Note: the PDK is modified. The flow below ran on ASAP7 with modified .lib files, in which the cells' delays, pin capacitances and power were randomly rescaled. The results are therefore not those of the original ASAP7. The other PDK files (.lef, .gds, wire RC) are unchanged.

## src/rtl/spi_slave_gen2.sv

```systemverilog
// spi_slave_gen2: clock-sampled SPI slave. A direction bit selects a write
// frame or a two-step read (address frame, then data frame); completing the
// data frame arms a MISO shift of the next accepted tx_data word.
module spi_slave_gen2 #(
  parameter int DATA_W    = 8,
  parameter bit LSB_FIRST = 1'b0,
  localparam int FRAME_W  = DATA_W + 2
) (
  input  logic               clk,
  input  logic               rst,
  input  logic               SS_n,
  input  logic               MOSI,
  input  logic [DATA_W-1:0]  tx_data,
  input  logic               tx_valid,
  output logic               MISO,
  output logic [FRAME_W-1:0] rx_data,
  output logic               rx_valid,
  output logic               frame_err,
  output logic               tx_busy
);

  localparam int RX_CW = $clog2(FRAME_W + 1);
  localparam int TX_CW = $clog2(DATA_W + 1);

  localparam logic [RX_CW-1:0] RX_ONE  = RX_CW'(1);
  localparam logic [RX_CW-1:0] RX_FULL = RX_CW'(FRAME_W);
  localparam logic [RX_CW-1:0] RX_LAST = RX_CW'(FRAME_W - 1);
  localparam logic [TX_CW-1:0] TX_ONE  = TX_CW'(1);
  localparam logic [TX_CW-1:0] TX_LAST = TX_CW'(DATA_W);

  typedef enum logic [2:0] {
    IDLE,
    CHK_CMD,
    WRITE,
    READ_ADD,
    READ_DATA
  } state_t;

  state_t             cs;
  logic [RX_CW-1:0]   rx_cnt;
  logic [FRAME_W-2:0] rx_shreg;
  logic               rd_addr_flag;
  logic               armed;
  logic [DATA_W-1:0]  tx_shreg;
  logic [TX_CW-1:0]   tx_cnt;
  logic               rd_data_done;

  // Last payload bit of a READ_DATA frame is being sampled on this edge.
  assign rd_data_done = (cs == READ_DATA) && !SS_n && (rx_cnt == RX_LAST);

  // Command decode, frame reception, abort detection and read-address flag.
  always_ff @(posedge clk or posedge rst) begin
    if (rst) begin
      cs           <= IDLE;
      rx_cnt       <= '0;
      rx_shreg     <= '0;
      rx_data      <= '0;
      rx_valid     <= 1'b0;
      frame_err    <= 1'b0;
      rd_addr_flag <= 1'b0;
    end else begin
      rx_valid  <= 1'b0;
      frame_err <= 1'b0;
      case (cs)
        IDLE: begin
          if (!SS_n) begin
            cs     <= CHK_CMD;
            rx_cnt <= '0;
          end
        end
        CHK_CMD: begin
          rx_cnt <= '0;
          if (SS_n)
            cs <= IDLE;
          else if (!MOSI)
            cs <= WRITE;
          else if (rd_addr_flag)
            cs <= READ_DATA;
          else
            cs <= READ_ADD;
        end
        WRITE, READ_ADD, READ_DATA: begin
          if (SS_n) begin
            cs <= IDLE;
            // A completed frame (rx_cnt == FRAME_W) never reports an abort.
            if ((rx_cnt != '0) && (rx_cnt < RX_FULL))
              frame_err <= 1'b1;
          end else if (rx_cnt < RX_FULL) begin
            rx_shreg <= {rx_shreg[FRAME_W-3:0], MOSI};
            rx_cnt   <= rx_cnt + RX_ONE;
            // The final bit goes straight into rx_data so rx_valid lands
            // on the cycle right after it is sampled.
            if (rx_cnt == RX_LAST) begin
              rx_data  <= {rx_shreg, MOSI};
              rx_valid <= 1'b1;
              if (cs == READ_ADD)
                rd_addr_flag <= 1'b1;
              else if (cs == READ_DATA)
                rd_addr_flag <= 1'b0;
            end
          end
        end
        default: cs <= IDLE;
      endcase
    end
  end

  // Arming after a read-data frame, tx_data capture and MISO shifting.
  always_ff @(posedge clk or posedge rst) begin
    if (rst) begin
      armed    <= 1'b0;
      tx_busy  <= 1'b0;
      MISO     <= 1'b0;
      tx_shreg <= '0;
      tx_cnt   <= '0;
    end else begin
      if (tx_busy) begin
        if (SS_n) begin
          tx_busy <= 1'b0;
          MISO    <= 1'b0;
          armed   <= 1'b0;
        end else if (tx_cnt == TX_LAST) begin
          tx_busy <= 1'b0;
          MISO    <= 1'b0;
        end else begin
          MISO     <= LSB_FIRST ? tx_shreg[0] : tx_shreg[DATA_W-1];
          tx_shreg <= LSB_FIRST ? (tx_shreg >> 1) : (tx_shreg << 1);
          tx_cnt   <= tx_cnt + TX_ONE;
        end
      end else if (armed && tx_valid && !SS_n) begin
        // First bit is driven from the capture edge itself.
        armed    <= 1'b0;
        tx_busy  <= 1'b1;
        MISO     <= LSB_FIRST ? tx_data[0] : tx_data[DATA_W-1];
        tx_shreg <= LSB_FIRST ? (tx_data >> 1) : (tx_data << 1);
        tx_cnt   <= TX_ONE;
      end
      if (rd_data_done)
        armed <= 1'b1;
    end
  end

endmodule

```

## config.mk

```make
export PLATFORM = asap7
export DESIGN_NAME = spi_slave_gen2
export DESIGN_NICKNAME = d
export VERILOG_FILES = /design/src/rtl/spi_slave_gen2.sv
export SDC_FILE = /design/constraint.sdc
export NUM_CORES = 1
export LEC_CHECK = 0
export BUFFER_PORTS_ARGS = -buffer_cell BUFx3_ASAP7_75t_R
export CORE_MARGIN = 3
export CORE_UTILIZATION = 63
export CORNER = WC
export CTS_CLUSTER_DIAMETER = 20
export DETAILED_ROUTE_END_ITERATION = 10
export PLACE_DENSITY = 0.86
export SLEW_MARGIN = 20
export SYNTH_ARGS = -nofsm -noshare
export SYNTH_HDL_FRONTEND = slang
export SYNTH_SLANG_ARGS = --single-unit
export WC_NLDM_LIB_FILES = /design/modified/asap7sc7p5t_AO_RVT_SS_nldm_211120.lib /design/modified/asap7sc7p5t_INVBUF_RVT_SS_nldm_220122.lib /design/modified/asap7sc7p5t_OA_RVT_SS_nldm_211120.lib /design/modified/asap7sc7p5t_SIMPLE_RVT_SS_nldm_211120.lib /design/modified/asap7sc7p5t_SEQ_RVT_SS_nldm_220123.lib
```

## constraint.sdc

```tcl
# times in ps, capacitances in fF
create_clock -name clk -period 1420 [get_ports clk]
set_clock_uncertainty 10 [all_clocks]
set_input_delay 213 -clock clk [delete_from_list [all_inputs] [get_ports clk]]
set_output_delay 213 -clock clk [all_outputs]
set_load 1 [all_outputs]
```

## asap7_excerpts/config.mk

```make
# From asap7/config.mk (excerpt)
# A value set with ?= is a default, which the design's own settings replace.
export DONT_USE_CELLS          = *x1p*_ASAP7* *xp*_ASAP7*
export DONT_USE_CELLS          += SDF* ICG*
export PLACE_DENSITY ?= 0.60
export MIN_ROUTING_LAYER       ?= M2
export MIN_CLK_ROUTING_LAYER   ?= M4
export MAX_ROUTING_LAYER       ?= M7
```

## asap7_excerpts/tech.lef

```lef
# From asap7/lef/asap7_tech_1x_201209.lef (excerpt)
LAYER M2
  TYPE ROUTING ;
  DIRECTION HORIZONTAL ;
  WIDTH 0.018 ;
  PITCH 0.045 0.036 ;
END M2
LAYER M3
  TYPE ROUTING ;
  DIRECTION VERTICAL ;
  PITCH 0.036 ;
  WIDTH 0.018 ;
END M3
LAYER M4
  TYPE ROUTING ;
  DIRECTION HORIZONTAL ;
  PITCH 0.048 ;
  WIDTH 0.024 ;
END M4
LAYER M5
  TYPE ROUTING ;
  DIRECTION VERTICAL ;
  PITCH 0.048 ;
  WIDTH 0.024 ;
END M5
LAYER M6
  TYPE ROUTING ;
  DIRECTION HORIZONTAL ;
  PITCH 0.064 ;
  WIDTH 0.032 ;
END M6
LAYER M7
  TYPE ROUTING ;
  DIRECTION VERTICAL ;
  PITCH 0.064 ;
  WIDTH 0.032 ;
  TYPE ROUTING ;
  DIRECTION VERTICAL ;
END M7
# From asap7/lef/asap7sc7p5t_28_R_1x_220121a.lef (excerpt)
SITE asap7sc7p5t
  CLASS CORE ;
  SIZE 0.054 BY 0.270 ;
END asap7sc7p5t
```

## asap7_excerpts/setRC.tcl

```tcl
# From asap7/setRC.tcl (excerpt)
# kohm/um and fF/um, for estimates until the routed wires are extracted.
set_layer_rc -layer M2 -resistance 4.62311E-02 -capacitance 1.84542E-01
set_layer_rc -layer M3 -resistance 3.63251E-02 -capacitance 1.53955E-01
set_layer_rc -layer M4 -resistance 2.03083E-02 -capacitance 1.89434E-01
set_layer_rc -layer M5 -resistance 1.93005E-02 -capacitance 1.71593E-01
set_layer_rc -layer M6 -resistance 1.18619E-02 -capacitance 1.76146E-01
set_layer_rc -layer M7 -resistance 1.25311E-02 -capacitance 1.47030E-01
set_wire_rc -signal -resistance 3.23151E-02 -capacitance 1.73323E-01
set_wire_rc -clock -resistance 5.13971E-02 -capacitance 1.44549E-01
```

## asap7_excerpts/modified/cells.lib

```liberty
/* Modified .lib (not the original ASAP7 values) */
/* An excerpt, not the whole library; the values are the modified ones that the flow read. Cells:
   for some kinds of gate, the type with the most total area after synthesis of run 1. It also
   covers part of the worst setup path after layout of run 1. Some of that path's arcs have their
   delay table, with only the index points near the path's slews and loads. The other tables are
   samples, cut to their first index points. All files have the units and conditions of the first.
   Everything else is left out. */
/* /design/modified/asap7sc7p5t_AO_RVT_SS_nldm_211120.lib (modified) */
library (asap7sc7p5t_AO_RVT_SS_nldm_211120) {
  delay_model : table_lookup;
  capacitive_load_unit (1,ff);
  leakage_power_unit : "1pW";
  time_unit : "1ps";
  voltage_unit : "1V";
  nom_voltage : 0.63;
  lu_table_template (delay_template_7x7_x1) {
    variable_1 : input_net_transition;
    variable_2 : total_output_net_capacitance;
  }
  cell (AOI21x1_ASAP7_75t_R) {
    area : 0.11664;
    leakage_power () {
      value : 759.683;
    }
    pin (Y) {
      direction : output;
      function : "(!A1 * !B) + (!A2 * !B)";
      max_capacitance : 23.04;
      timing () {
        related_pin : "A1";
        timing_sense : negative_unate;
        timing_type : combinational;
        cell_rise (delay_template_7x7_x1) {
          index_1 ("5, 10");
          index_2 ("0.36, 0.72");
          values ( \
            "15.0556, 18.1284", \
            "16.5418, 19.6369" \
          );
        }
      }
    }
    pin (A1) {
      direction : input;
      capacitance : 0.813265;
      rise_capacitance : 0.80644;
      fall_capacitance : 0.813265;
    }
    pin (A2) {
      direction : input;
      capacitance : 0.699428;
      rise_capacitance : 0.699428;
      fall_capacitance : 0.697651;
    }
    pin (B) {
      direction : input;
      capacitance : 0.842417;
      rise_capacitance : 0.842417;
      fall_capacitance : 0.84075;
    }
  }
}
/* /design/modified/asap7sc7p5t_INVBUF_RVT_SS_nldm_220122.lib (modified) */
library (asap7sc7p5t_INVBUF_RVT_SS_nldm_211120) {
  lu_table_template (delay_template_7x7_x1) {
    variable_1 : input_net_transition;
    variable_2 : total_output_net_capacitance;
  }
  cell (BUFx2_ASAP7_75t_R) {
    area : 0.0729;
    leakage_power () {
      value : 810.937;
    }
    pin (Y) {
      direction : output;
      function : "A";
      max_capacitance : 92.16;
      timing () {
        related_pin : "A";
        timing_sense : positive_unate;
        timing_type : combinational;
        cell_fall (delay_template_7x7_x1) {
          index_1 ("40, 80");
          index_2 ("5.76, 11.52, 23.04, 46.08");
          values ( \
            "71.9446, 91.6063, 130.048, 206.58", \
            "87.985, 107.961, 146.353, 222.137" \
          );
        }
      }
    }
    pin (A) {
      direction : input;
      capacitance : 0.53689;
      rise_capacitance : 0.53689;
      fall_capacitance : 0.536757;
    }
  }
  cell (BUFx3_ASAP7_75t_R) {
    area : 0.08748;
    pin (Y) {
      direction : output;
      function : "A";
      max_capacitance : 92.16;
      timing () {
        related_pin : "A";
        timing_sense : positive_unate;
        timing_type : combinational;
        cell_rise (delay_template_7x7_x1) {
          index_1 ("80, 160");
          index_2 ("1.44, 2.88, 5.76");
          values ( \
            "59.664, 65.052, 74.4239", \
            "78.1299, 84.0585, 93.735" \
          );
        }
      }
    }
    pin (A) {
      direction : input;
      capacitance : 0.622969;
      rise_capacitance : 0.622915;
      fall_capacitance : 0.622969;
    }
  }
  cell (INVx1_ASAP7_75t_R) {
    area : 0.04374;
    leakage_power () {
      value : 388.937;
    }
    pin (Y) {
      direction : output;
      function : "!A";
      max_capacitance : 46.08;
      timing () {
        related_pin : "A";
        timing_sense : negative_unate;
        timing_type : combinational;
        cell_rise (delay_template_7x7_x1) {
          index_1 ("40, 80, 160");
          index_2 ("1.44, 2.88, 5.76");
          values ( \
            "48.0189, 66.0614, 99.0708", \
            "64.4427, 89.364, 126.264", \
            "85.6712, 120.493, 172.235" \
          );
        }
      }
    }
    pin (A) {
      direction : input;
      capacitance : 0.520889;
      rise_capacitance : 0.520889;
      fall_capacitance : 0.520301;
    }
  }
}
/* /design/modified/asap7sc7p5t_OA_RVT_SS_nldm_211120.lib (modified) */
library (asap7sc7p5t_OA_RVT_SS_nldm_211120) {
  lu_table_template (delay_template_7x7_x1) {
    variable_1 : input_net_transition;
    variable_2 : total_output_net_capacitance;
  }
  power_lut_template (power_template_7x7_x1) {
    variable_1 : input_transition_time;
    variable_2 : total_output_net_capacitance;
  }
  cell (OA21x2_ASAP7_75t_R) {
    area : 0.10206;
    leakage_power () {
      value : 2121.33;
    }
    pin (Y) {
      direction : output;
      function : "(A1 * B) + (A2 * B)";
      max_capacitance : 92.16;
      timing () {
        related_pin : "A1";
        timing_sense : positive_unate;
        timing_type : combinational;
        cell_rise (delay_template_7x7_x1) {
          index_1 ("5, 10");
          index_2 ("1.44, 2.88, 5.76");
          values ( \
            "33.217, 39.5994, 50.7393", \
            "34.9012, 41.2925, 52.4359" \
          );
        }
      }
      internal_power () {
        related_pin : "B";
        when : "(!A1 * A2)";
        rise_power (power_template_7x7_x1) {
          index_1 ("5, 10");
          index_2 ("1.44, 2.88");
          values ( \
            "0.194092, 0.202618", \
            "0.191376, 0.199602" \
          );
        }
      }
    }
    pin (A1) {
      direction : input;
      capacitance : 0.507875;
      rise_capacitance : 0.503248;
      fall_capacitance : 0.507875;
    }
    pin (A2) {
      direction : input;
      capacitance : 0.537495;
      rise_capacitance : 0.537495;
      fall_capacitance : 0.536724;
    }
    pin (B) {
      direction : input;
      capacitance : 0.526292;
      rise_capacitance : 0.526292;
      fall_capacitance : 0.520292;
    }
  }
}
/* /design/modified/asap7sc7p5t_SIMPLE_RVT_SS_nldm_211120.lib (modified) */
library (asap7sc7p5t_SIMPLE_RVT_SS_nldm_211120) {
  lu_table_template (delay_template_7x7_x1) {
    variable_1 : input_net_transition;
    variable_2 : total_output_net_capacitance;
  }
  power_lut_template (power_template_7x7_x1) {
    variable_1 : input_transition_time;
    variable_2 : total_output_net_capacitance;
  }
  cell (AND2x2_ASAP7_75t_R) {
    area : 0.08748;
    leakage_power () {
      value : 1739.01;
    }
    pin (Y) {
      direction : output;
      function : "(A * B)";
      max_capacitance : 92.16;
      timing () {
        related_pin : "A";
        timing_sense : positive_unate;
        timing_type : combinational;
        cell_rise (delay_template_7x7_x1) {
          index_1 ("5, 10, 20");
          index_2 ("1.44, 2.88");
          values ( \
            "39.0976, 46.9371", \
            "41.0678, 48.9035", \
            "44.6873, 52.4985" \
          );
        }
      }
    }
    pin (A) {
      direction : input;
      capacitance : 0.478821;
      rise_capacitance : 0.478821;
      fall_capacitance : 0.467755;
    }
    pin (B) {
      direction : input;
      capacitance : 0.524715;
      rise_capacitance : 0.52418;
      fall_capacitance : 0.524715;
    }
  }
  cell (NAND2x1_ASAP7_75t_R) {
    area : 0.08748;
    leakage_power () {
      value : 438.557;
    }
    pin (Y) {
      direction : output;
      function : "(!A) + (!B)";
      max_capacitance : 46.08;
      timing () {
        related_pin : "A";
        timing_sense : negative_unate;
        timing_type : combinational;
        cell_rise (delay_template_7x7_x1) {
          index_1 ("5, 10");
          index_2 ("0.72, 1.44");
          values ( \
            "27.626, 36.3859", \
            "30.6606, 39.4956" \
          );
        }
      }
      internal_power () {
        related_pin : "B";
        rise_power (power_template_7x7_x1) {
          index_1 ("5, 10, 20");
          index_2 ("0.72, 1.44, 2.88");
          values ( \
            "0.153286, 0.15808, 0.161568", \
            "0.14699, 0.152994, 0.157152", \
            "0.142102, 0.14534, 0.151402" \
          );
        }
      }
    }
    pin (A) {
      direction : input;
      capacitance : 0.82316;
      rise_capacitance : 0.82316;
      fall_capacitance : 0.794254;
    }
    pin (B) {
      direction : input;
      capacitance : 0.822755;
      rise_capacitance : 0.822673;
      fall_capacitance : 0.822755;
    }
  }
  cell (NOR2x1_ASAP7_75t_R) {
    area : 0.08748;
    leakage_power () {
      value : 676.265;
    }
    pin (Y) {
      direction : output;
      function : "(!A * !B)";
      max_capacitance : 46.08;
      timing () {
        related_pin : "A";
        timing_sense : negative_unate;
        timing_type : combinational;
        cell_rise (delay_template_7x7_x1) {
          index_1 ("5, 10, 20");
          index_2 ("0.72, 1.44, 2.88");
          values ( \
            "18.1281, 24.1732, 36.1316", \
            "20.2498, 26.3398, 38.3473", \
            "23.9229, 30.0583, 42.1388" \
          );
        }
      }
    }
    pin (A) {
      direction : input;
      capacitance : 0.789772;
      rise_capacitance : 0.766997;
      fall_capacitance : 0.789772;
    }
    pin (B) {
      direction : input;
      capacitance : 0.802749;
      rise_capacitance : 0.802749;
      fall_capacitance : 0.801302;
    }
  }
  cell (OR3x1_ASAP7_75t_R) {
    area : 0.08748;
    leakage_power () {
      value : 757.096;
    }
    pin (Y) {
      direction : output;
      function : "(A) + (B) + (C)";
      max_capacitance : 46.08;
      timing () {
        related_pin : "A";
        timing_sense : positive_unate;
        timing_type : combinational;
        cell_rise (delay_template_7x7_x1) {
          index_1 ("5, 10, 20");
          index_2 ("0.72, 1.44, 2.88");
          values ( \
            "27.1436, 34.0201, 47.1968", \
            "29.6044, 36.5146, 49.7534", \
            "34.5117, 41.3853, 54.4737" \
          );
        }
      }
    }
    pin (A) {
      direction : input;
      capacitance : 0.444835;
      rise_capacitance : 0.444835;
      fall_capacitance : 0.444236;
    }
    pin (B) {
      direction : input;
      capacitance : 0.413831;
      rise_capacitance : 0.40849;
      fall_capacitance : 0.413831;
    }
    pin (C) {
      direction : input;
      capacitance : 0.414253;
      rise_capacitance : 0.407017;
      fall_capacitance : 0.414253;
    }
  }
  cell (TIEHIx1_ASAP7_75t_R) {
    area : 0.04374;
    leakage_power () {
      value : 0.812534;
    }
    pin (H) {
      direction : output;
      function : "1";
    }
  }
}
/* /design/modified/asap7sc7p5t_SEQ_RVT_SS_nldm_220123.lib (modified) */
library (asap7sc7p5t_SEQ_RVT_SS_nldm_220123) {
  lu_table_template (delay_template_7x7) {
    variable_1 : input_net_transition;
    variable_2 : total_output_net_capacitance;
  }
  power_lut_template (passive_power_template_7x1) {
    variable_1 : input_transition_time;
  }
  cell (DFFASRHQNx1_ASAP7_75t_R) {
    area : 0.37908;
    leakage_power () {
      value : 3603.95;
    }
    pin (QN) {
      direction : output;
      function : "IQN";
      max_capacitance : 46.08;
      timing () {
        related_pin : "CLK";
        timing_sense : non_unate;
        timing_type : rising_edge;
        cell_fall (delay_template_7x7) {
          index_1 ("20, 40, 80");
          index_2 ("0.72, 1.44");
          values ( \
            "157.159, 174.27", \
            "169.795, 186.905", \
            "189.954, 207.13" \
          );
        }
      }
    }
    pin (CLK) {
      direction : input;
      capacitance : 0.355865;
      rise_capacitance : 0.355865;
      fall_capacitance : 0.355385;
      internal_power () {
        when : "(!D * !RESETN * !SETN * !QN)";
        rise_power (passive_power_template_7x1) {
          index_1 ("5, 10");
          values ( \
            "0.333261, 0.330793" \
          );
        }
      }
    }
    pin (D) {
      direction : input;
      capacitance : 0.432805;
      rise_capacitance : 0.432805;
      fall_capacitance : 0.427788;
    }
    pin (RESETN) {
      direction : input;
      capacitance : 0.5773;
      rise_capacitance : 0.5773;
      fall_capacitance : 0.574874;
    }
    pin (SETN) {
      direction : input;
      capacitance : 0.841656;
      rise_capacitance : 0.841656;
      fall_capacitance : 0.841238;
    }
    ff (IQN,IQNN) {
      clear : "!SETN";
      clocked_on : "CLK";
      next_state : "!D";
      preset : "!RESETN";
    }
  }
}
```

Results with the modified .lib:
======== Cells and area after synthesis of run 1, for the excerpt's cell types ========
cells by type
  library cell                   number  total area (um^2)
  DFFASRHQNx1                    43      16.300
  OA21x2                         22      2.245
  NAND2x1                        22      1.925
  AOI21x1                        12      1.400
  INVx1                          27      1.181
  AND2x2                         13      1.137
  NOR2x1                         9       0.787
  BUFx2                          10      0.729
  OR3x1                          6       0.525
  BUFx3                          1       0.087
  TIEHIx1                        1       0.044
  types not in the excerpt (22)  54      5.861
  all cells                      220     32.222

======== Slew, load and delay along the final worst setup path of run 1 ========
Loads are pin plus wire capacitance. Wire resistance can move a delay away from a plain table lookup.
start of the path
  path kind ............................... register to output
  clock arrival at the launching flip-flop .. 112.6 ps
arcs
  library cell  timing arc  transitions  wire delay to the input (ps)  input transition (ps)  fanout  output load (fF)  arc delay (ps)  output arrival (ps)
  DFFASRHQNx1   CLK->QN     rise->fall   0.0                           73.2                   1       0.55              182.5           295.1
  BUFx2         A->Y        fall->fall   0.0                           58.7                   19      13.46             104.3           399.4
  INVx1         A->Y        fall->rise   3.1                           108.1                  4       2.65              95.6            498.1
  BUFx3         A->Y        rise->rise   0.1                           117.4                  1       1.36              68.0            566.2
at the end point
  arrival time ............................ 566.4 ps
  required time ........................... 1197.0 ps
  slack ................................... 630.6 ps

Results with the modified .lib:
==> results of run 1 <==
state kept, by name, indices dropped and copies added, names as in the netlist:
| signal | cells |
|---|---|
| cs | 3 |
| tx_shreg | 7 |
| rx_shreg | 9 |
| tx_busy | 1 |
| armed | 1 |
| tx_cnt | 4 |
| rx_cnt | 4 |
| rx_data | 10 |
| rd_addr_flag | 1 |
| frame_err | 1 |
| MISO | 1 |
| rx_valid | 1 |
cell usage in the layout, fill, tap and decap left out:
master / Yosys / final
AND3x1: 5 / 5
AO21x1: 15 / 15
DFFASRHQNx1: 43 / 43
OA21x2: 22 / 22
BUFx3: 1 / 26
OA31x2: 1 / 1
BUFx4f: 1 / 1
OAI22x1: 1 / 1
OR4x1: 1 / 1
AO21x2: 1 / 1
TIEHIx1: 1 / 43
OA33x2: 1 / 1
INVx3: 2 / 3
INVx8: 1 / 1
NAND2x1: 22 / 22
INVx4: 0 / 1
OA211x2: 3 / 3
NAND2x2: 2 / 2
NOR3x1: 2 / 2
BUFx2: 10 / 7
INVx1: 27 / 27
AND4x2: 1 / 1
AO32x1: 1 / 1
OR3x1: 6 / 6
AND2x2: 13 / 13
NOR2x1: 9 / 9
OR2x2: 2 / 2
INVx2: 3 / 3
AOI21x1: 12 / 12
AND4x1: 5 / 5
OR5x1: 1 / 1
AO22x1: 2 / 2
synthesized netlist by cell type (2+ instances only):
cell type,n,area [µm²]
AND4x1,5,0.510
NOR3x1,2,0.321
INVx3,2,0.146
AND3x1,5,0.437
AO22x1,2,0.262
INVx1,27,1.18
OR2x2,2,0.175
OA211x2,3,0.350
AO21x1,15,1.31
AND2x2,13,1.14
BUFx6f,2,0.292
OR3x1,6,0.525
NAND2x2,2,0.292
INVx2,3,0.175
AOI21x1,12,1.40
BUFx2,10,0.729
DFFASRHQNx1,43,16.3
NOR2x1,9,0.787
OA21x2,22,2.25
NAND2x1,22,1.92
routing by layer:
metal | vias to the layer above | share of wire
M5 | 0 | 0.052
M6 | 0 | 0
M2 | 1119 | 0.38
M4 | 27 | 0.080
M1 | 792 | -
M7 | - | 0
M3 | 100 | 0.48
per-stage QoR:
step | std cells | utilization
5_1_grt | 333 | 0.777
4_1_cts | 333 | 0.777
3_5_place_dp | 325 | 0.764
3_3_place_gp | 325 | 0.764
2_1_floorplan | 262 | -
6_report | 333 | 0.777
kinds of logic (layout without fill, tap and decap cells):
kind of cell | after synthesis | in the layout
AOI/OAI and AO/OA | 59 | 59
buffers and inverters | 48 | 69
DFF | 43 | 43
other | 1 | 43
and+or+nand+nor | 69 | 69
critical path, delay by kind of cell (launching register included):
family | cells | cell delay [ps]
buffers and inverters | 3 | 268
DFF | 1 | 182
power by group through the flow:
stage / clock, W / combinational [W] / sequential [W]
global placement: 0 / 0.0000157 / 0.0000541
finish: 0.0000119 / 0.0000160 / 0.0000531
global route: 0.0000131 / 0.0000170 / 0.0000535
detailed placement: 0 / 0.0000160 / 0.0000543
floorplan: 0 / 0.0000140 / 0.0000535
CTS: 0.0000120 / 0.0000161 / 0.0000531
cell type report:
class                           count  area share
Sequential cell                    43       0.439
Clock buffer                        6      0.0130
Clock inverter                      2     0.00354
Tap cell                           50      0.0393
Inverter                           33      0.0452
Multi-Input combinational cell    128       0.344
Timing Repair Buffer               28      0.0653
Tie cell                           43      0.0507
final timing paths:
kind | from | end | slack (ps) | depth (start not counted)
worst max-delay path | tx_busy | tx_busy | 631 | 3
worst min-delay path | rst | tx_shreg[4] | 66 | 2
worst max register to register | cs[0] | rx_data[2] | 698 | 6
worst min register to register | rx_shreg[8] | rx_shreg[8] | 138 | 1
max in group asynchronous | rst | rx_data[0] | 1113 | 3
min in group clk | tx_data[0] | tx_shreg[1] | 91 | 2
==> results.md, run 1 <==
* Clock sink count at 43
* Die area at 173 µm²
* Post-synthesis compound-gate area fraction at 0.195
* Crit-path max cell delay at 182 ps
* FILL cells at 260
* Cell area after layout at 37.1 µm²
* FFs w/ async S/R, synth at 1.00
* Int Pwr at 0.0000625 W
* DRC viols at 0
* Grt ovf at 0
* M4 Use GR at 0.0137
* Final TNS setup at 0 ps
* Top-Level Pins at 27
* Status: completed
* Cell Pwr Density at 2180 nW/µm²
* Hold_buf cts at 0
* Area of placed instances at 36.5 µm²
* Part of the power in combinational logic at 0.197
* Detailed router's first-iteration violation count at 76
* Simple-gate share of the synthesized area at 0.200
* Fin nets at 295
* RSZ-0062 raised after global routing: no
* Sequential power share at 0.656
* Grt M2 use at 0.0830
* Worst IR drop on VDD at 538 µV
* Adder-cell share of the synthesized area at 0
* GR peak layer: M2
* Routed wl M3 at 260 µm
* GR Layer Usage M3 at 0.0733
* Antenna fix cells at 0
* Global Route Usage Sum at 0.0381
* CTS tree: done
* Critical-path cell list: BUFx2 -> INVx1 -> BUFx3
* Worst-margin pin slew at 220 ps
* Place WS at 711 ps
* Slew HR at 0.313
* Area delta synth->final at 15.1%
* Critical-path top delay cell: DFFASRHQNx1
* Crit path kind: reg -> out
* CP required at 1197 ps
* Critical-path maximum fanout at 19
* Post-CTS Setup Bufs at 0
* Placer Congestion at 0.545
* WL final at 538 µm
* Fin crit period at 789 ps
* Die Span X at 13.2 µm
* Max-slew violation count at 0
* Sequential cell area at 16.3 µm²
* Area of the multi-input gates at 12.7 µm²
* Final Setup Violations at 0
* Fin. Hold Viols at 0
* Die Y at 13.2 µm
* Sw Share at 0.226
* PnR worst setup slack at 631 ps
* WL/cell at 1.62 µm
* CP endpoint kind: output pin
* First-pass GRT wire length at 886 µm
* Hold Slack at 66.1 ps
* Cell Area, Synth at 32.2 µm²
* Max Cap Viol at 0
* Via count at 2038
* Number of global-route vias before repair at 1883
* Largest family of logic cells by synthesized area: simple AND/OR/NAND/NOR gates
* Total power draw at 0.0000810 W
* Core Area at 47.7 µm²
* Seq/Total Area, Yosys at 0.506
* Yosys reg bits at 43
* Sw power at 0.0000183 W
* Period Utilization, post-route at 0.556
* Detailed Place HPWL at 424 µm
* Syn. warnings at 1
* Clock Path Buffers at 2
* Final antenna-violating net count at 0
* M4 wire length at 43 µm
* Clock transition at path regs at 73 ps
* Clock Power Share at 0.147
* Gate Count Post-Synth at 220
* CTS Root Cell: BUFx2
* Arrival time worst endpoint at 566 ps
* Largest net degree at the start of global routing at 27
* Via density at 6.12
* FMAX at 1.27 GHz
* Worst setup SP type: flip-flop
* Xor/xnor cell area share of the yosys netlist at 0
* Num rows at 25
* Worst-Skew Late Latency at 113 ps
* First-pass DRT Iterations at 3
* Share of cells above drive strength 1 at 0.311
* Leak Pwr at 242 nW
* Initial core utilization at 0.675
* Hold WC Path Type: in -> async
* Synth cell types at 33
* Htree depth at 2
* I/O Buffers at 26
* Avg Cell Area, Syn at 0.146 µm²
* Cts bufs inserted at 5
* Post-synth top flop: DFFASRHQNx1
* M2 Routed Length at 205 µm
* Post-CTS Resized at 0
(Power assumes the default switching activity.)
==> inputs of run 2 (changes only) <==
CORE_UTILIZATION = 58   (was 63)
PLACE_DENSITY = 0.8   (was 0.86)
clock period = 780 ps   (was 1420 ps; I/O delays follow)
Results with the modified .lib:
==> run 2 against run 1 <==
Net effect:
- final cell count up 2.1%
- wire length down 2.0%
- critical path depth unchanged
- count of clock-buffer cells in the layout unchanged
- setup slack worse by 590 ps
- die area up 4.6%
- sequential power up 81%
- flip-flop and latch count unchanged
- combinational power up 83%
- hold slack worse by 47 ps
==> results.md, run 2 (same netlist as run 1, synthesis figures left out) <==
* Final Core Density at 0.722
* Sequential power share at 0.652
* Post-CTS Resized at 0
* FMAX at 1.36 GHz
* Slew HR at 0.297
* FILL cells at 288
* Htree depth at 2
* Worst-Skew Late Latency at 113 ps
* Sw power at 0.0000333 W
* Placer Congestion at 0.522
* Clock Path Buffers at 2
* Crit path kind: reg -> out
* I/O Buffers at 26
* First-pass DRT Iterations at 4
* Critical-path maximum fanout at 15
* First-pass GRT wire length at 865 µm
* Hold Slack at 18.6 ps
* Fin. Hold Viols at 0
* Final Setup Violations at 0
* Initial core utilization at 0.620
* Period Utilization, post-route at 0.944
* Via count at 2059
* Arrival time worst endpoint at 609 ps
* Number of global-route vias before repair at 1832
* Worst setup SP type: flip-flop
* Clock transition at path regs at 69 ps
* Clock sink count at 43
* Commonest non-fill, non-tap cells in the layout: DFFASRHQNx1, TIEHIx1, INVx1, BUFx3
* Via density at 6.06
* Sequential cell area at 16.3 µm²
* CTS tree: done
* Worst-margin pin slew at 225 ps
* WL final at 527 µm
* Cell Pwr Density at 3930 nW/µm²
* Die Y at 13.5 µm
* Detailed Place HPWL at 405 µm
* Fin nets at 300
* Largest net degree at the start of global routing at 26
* Global Route Usage Sum at 0.0364
* Cts bufs inserted at 5
* Top-Level Pins at 27
* Crit-path max cell delay at 235 ps
* Routed wl M3 at 243 µm
* Critical-path top delay cell: DFFASRHQNx1
* Share of cells above drive strength 1 at 0.323
* Grt ovf at 0
* Detailed router's first-iteration violation count at 61
* WL/cell at 1.55 µm
* M4 Use GR at 0.0138
* Grt M2 use at 0.0847
* Max-slew violation count at 0
* Max reg flops at 10
* Top flop regs: rx_data: 10 flops, rx_shreg: 9 flops, tx_shreg: 7 flops
* Area delta synth->final at 16.4%
* Final TNS setup at 0 ps
* Area of the multi-input gates at 12.7 µm²
* M2 Routed Length at 208 µm
* CP endpoint kind: output pin
* DRC viols at 0
* Die area at 181 µm²
* M4 wire length at 41 µm
* Hold WC Path Type: in -> reg
* Reg with most FFs: rx_data
* Worst IR drop on VDD at 833 µV
* Critical-path cell list: BUFx2 -> INVx1 -> BUFx3
* Final antenna-violating net count at 0
* Core Area at 51.9 µm²
* Max Cap Viol at 0
* CP required at 653 ps
* Part of the power in combinational logic at 0.198
* Post-CTS Setup Bufs at 0
* Antenna fix cells at 0
* Leak Pwr at 244 nW
* Int Pwr at 0.000114 W
* CTS Root Cell: BUFx2
* RSZ-0062 raised after global routing: no
* Die Span X at 13.5 µm
* Num rows at 26
* Sw Share at 0.226
* GR Layer Usage M3 at 0.0635
* GR peak layer: M2
* Fin crit period at 736 ps
* Status: completed
* Clock Power Share at 0.150
run 2: changes by cell type in the layout (fill, tap and decap cells not counted):
| cell | delta |
|---|---|
| BUFx2 | +5 |
run 2: metrics by stage:
stage	instances	power (W)	cell area, µm²	worst slack, ps
2_1_floorplan	262	0.000123	34.1	136
3_3_place_gp	329	0.000127	36.7	101
3_5_place_dp	329	0.000127	36.7	87.8
4_1_cts	340	0.000148	37.5	37.6
5_1_grt	340	0.000152	37.5	3.00
6_report	340	0.000147	37.5	43.7
run 2: worst max-delay path: cells and delay by family, from the launching register on:
family / cells / cell delay [ps]
DFF: 1 / 235
buffers and inverters: 3 / 262
run 2: final timing paths:
check | slack (ps) | start | cells past startpoint | end
worst max-delay path | 44 | tx_busy | 3 | tx_busy
worst min-delay path | 19 | SS_n | 2 | frame_err
worst max register to register | 76 | cs[1] | 6 | rx_data[2]
worst min register to register | 133 | rx_shreg[8] | 1 | rx_shreg[8]
max in group asynchronous | 519 | rst | 4 | rx_shreg[3]
min in group asynchronous | 21 | rst | 3 | tx_shreg[4]
run 2: power by group through the flow:
stage	clock network (W)	logic, W	registers (W)
2_1_floorplan	0	0.0000254	0.0000972
3_3_place_gp	0	0.0000288	0.0000981
3_5_place_dp	0	0.0000291	0.0000983
4_1_cts	0.0000226	0.0000294	0.0000962
5_1_grt	0.0000241	0.0000310	0.0000970
6_report	0.0000221	0.0000292	0.0000961
run 2: final cells by class:
type	instances	area share
Sequential cell	43	0.435
Timing Repair Buffer	33	0.0742
Clock buffer	6	0.0128
Tie cell	43	0.0501
Clock inverter	2	0.00350
Tap cell	52	0.0404
Multi-Input combinational cell	128	0.340
Inverter	33	0.0447
run 2: layer usage:
layer / vias to the layer above / share of wire
M6: 0 / 0
M3: 93 / 0.46
M7: - / 0
M1: 802 / -
M5: 2 / 0.061
M4: 26 / 0.078
M2: 1136 / 0.39
run 2: repair_timing:
| item | 4_1_cts | 5_1_grt |
|---|---|---|
| setup endpoints to repair | 0 | 0 |
| endpoints found under the hold margin | 26 | 0 |
| hold buffers | 3 | 0 |
==> inputs of run 3 (changes only) <==
CORE_UTILIZATION = 63   (was 58)
PLACE_DENSITY = 0.86   (was 0.8)
clock period = 960 ps   (was 780 ps; I/O delays follow)
Results with the modified .lib:
==> run 3 against run 2 <==
Net effect:
- clock power down 19%
- die area down 4.4%
- combinational power down 19%
- critical path type unchanged
- critical endpoint unchanged
- first-iteration DRC count up 52%
- flip-flop and latch count unchanged
- register-to-register slack better by 150 ps
==> results.md, run 3 (same netlist as run 1, synthesis figures left out) <==
* Status: completed
* Arrival time worst endpoint at 598 ps
* Reg with most FFs: rx_data
* First-pass GRT wire length at 883 µm
* Clock transition at path regs at 74 ps
* Part of the power in combinational logic at 0.197
* Post-CTS Setup Bufs at 0
* Via count at 2067
* Antenna fix cells at 0
* Leak Pwr at 242 nW
* RSZ-0062 raised after global routing: no
* Clock Power Share at 0.149
* Max reg flops at 10
* Detailed router's first-iteration violation count at 93
* Clock sink count at 43
* Sequential power share at 0.654
* Post-CTS Resized at 0
* FMAX at 1.33 GHz
* CTS tree: done
* Fin crit period at 752 ps
* Hold_buf cts at 1
* Detailed Place HPWL at 431 µm
* Final TNS setup at 0 ps
* Final Core Density at 0.778
* Final Setup Violations at 0
* Num rows at 25
* Hold WC Path Type: in -> reg
* CP required at 806 ps
* Max-slew violation count at 0
* Worst-Skew Late Latency at 113 ps
* Crit path kind: reg -> out
* I/O Buffers at 26
* Max Cap Viol at 0
* Commonest non-fill, non-tap cells in the layout: DFFASRHQNx1, TIEHIx1, INVx1, BUFx3
* WL final at 545 µm
* Fin. Hold Viols at 0
* Grt ovf at 0
* Die Span X at 13.2 µm
* Critical-path maximum fanout at 16
* Sw power at 0.0000277 W
* Area delta synth->final at 15.3%
* Int Pwr at 0.0000920 W
* Worst setup SP type: flip-flop
* CTS Root Cell: BUFx2
* Sw Share at 0.231
* Via density at 6.19
* Global Route Usage Sum at 0.0380
* First-pass DRT Iterations at 3
* Die Y at 13.2 µm
* Cts bufs inserted at 5
* Number of global-route vias before repair at 1831
* Fin nets at 296
* WL/cell at 1.63 µm
* DRC viols at 0
* Share of cells above drive strength 1 at 0.317
* Die area at 173 µm²
* Top flop regs: rx_data: 10 flops, rx_shreg: 9 flops, tx_shreg: 7 flops
* Htree depth at 2
* Slew HR at 0.282
* Largest net degree at the start of global routing at 29
* Cell Pwr Density at 3230 nW/µm²
* Worst-margin pin slew at 230 ps
* Initial core utilization at 0.675
* Final antenna-violating net count at 0
* Period Utilization, post-route at 0.783
* CP endpoint kind: output pin
* Core Area at 47.7 µm²
* Top-Level Pins at 27
* FILL cells at 239
* Clock Path Buffers at 2
* Worst IR drop on VDD at 846 µV
* Placer Congestion at 0.534
## run 3: worst paths after layout
| path | start | end | cells after the start | slack (ps) |
|---|---|---|---|---|
| min in group asynchronous | rst | tx_shreg[3] | 3 | 33 |
| hold reg to reg | rx_shreg[8] | rx_shreg[8] | 1 | 138 |
| setup / recovery | tx_busy | tx_busy | 3 | 208 |
| setup reg to reg | cs[0] | rx_data[8] | 6 | 228 |
| max in group asynchronous | rst | tx_shreg[7] | 4 | 688 |
| hold / removal | tx_data[0] | tx_shreg[1] | 2 | 22 |
## run 3: worst max-delay path, cell delays in order (launching register included)
cell and delay (ps):
DFFASRHQNx1 225, BUFx2 111, INVx1 86, BUFx3 65
## run 3: per-layer routing
metal / share of wire / routed length (µm) / global-route usage
M2: 0.37 / 200 / 0.0828
M4: 0.090 / 49 / 0.0142
M6: 0 / 0 / 0
M5: 0.057 / 31 / 0.0155
M7: 0 / 0 / 0
M3: 0.49 / 265 / 0.0721
## run 3: stage by stage
step / std cells / instance area [µm²] / hold WS (ps) / total power [W] / worst slack (ps)
after global routing: 334 / 37.1 / 11.7 / 0.000124 / 172
final: 334 / 37.1 / 21.8 / 0.000120 / 208
after floorplan: 262 / 34.1 / 129 / 0.0000997 / 316
after CTS: 334 / 37.1 / 21.5 / 0.000120 / 202
after detailed placement: 325 / 36.5 / 143 / 0.000104 / 246
after global placement: 325 / 36.5 / 140 / 0.000103 / 259
## run 3: cell type report
type                    count  area (µm²)  area share
flip-flops and latches     43        16.3       0.439
multi-input cells         128        12.7       0.343
repair buffers             29        2.49      0.0671
tie cells                  43        1.88      0.0506
inverters                  33        1.68      0.0451
well taps                  50        1.46      0.0392
clock buffers               5       0.365     0.00981
clock inverters             3       0.233     0.00628
## run 3: power by group through the flow
stage / logic (W) / clock network (W) / registers (W)
after global placement: 0.0000231 / 0 / 0.0000801
final: 0.0000236 / 0.0000179 / 0.0000785
after CTS: 0.0000237 / 0.0000180 / 0.0000784
after floorplan: 0.0000206 / 0 / 0.0000790
after global routing: 0.0000250 / 0.0000194 / 0.0000791
after detailed placement: 0.0000236 / 0 / 0.0000802
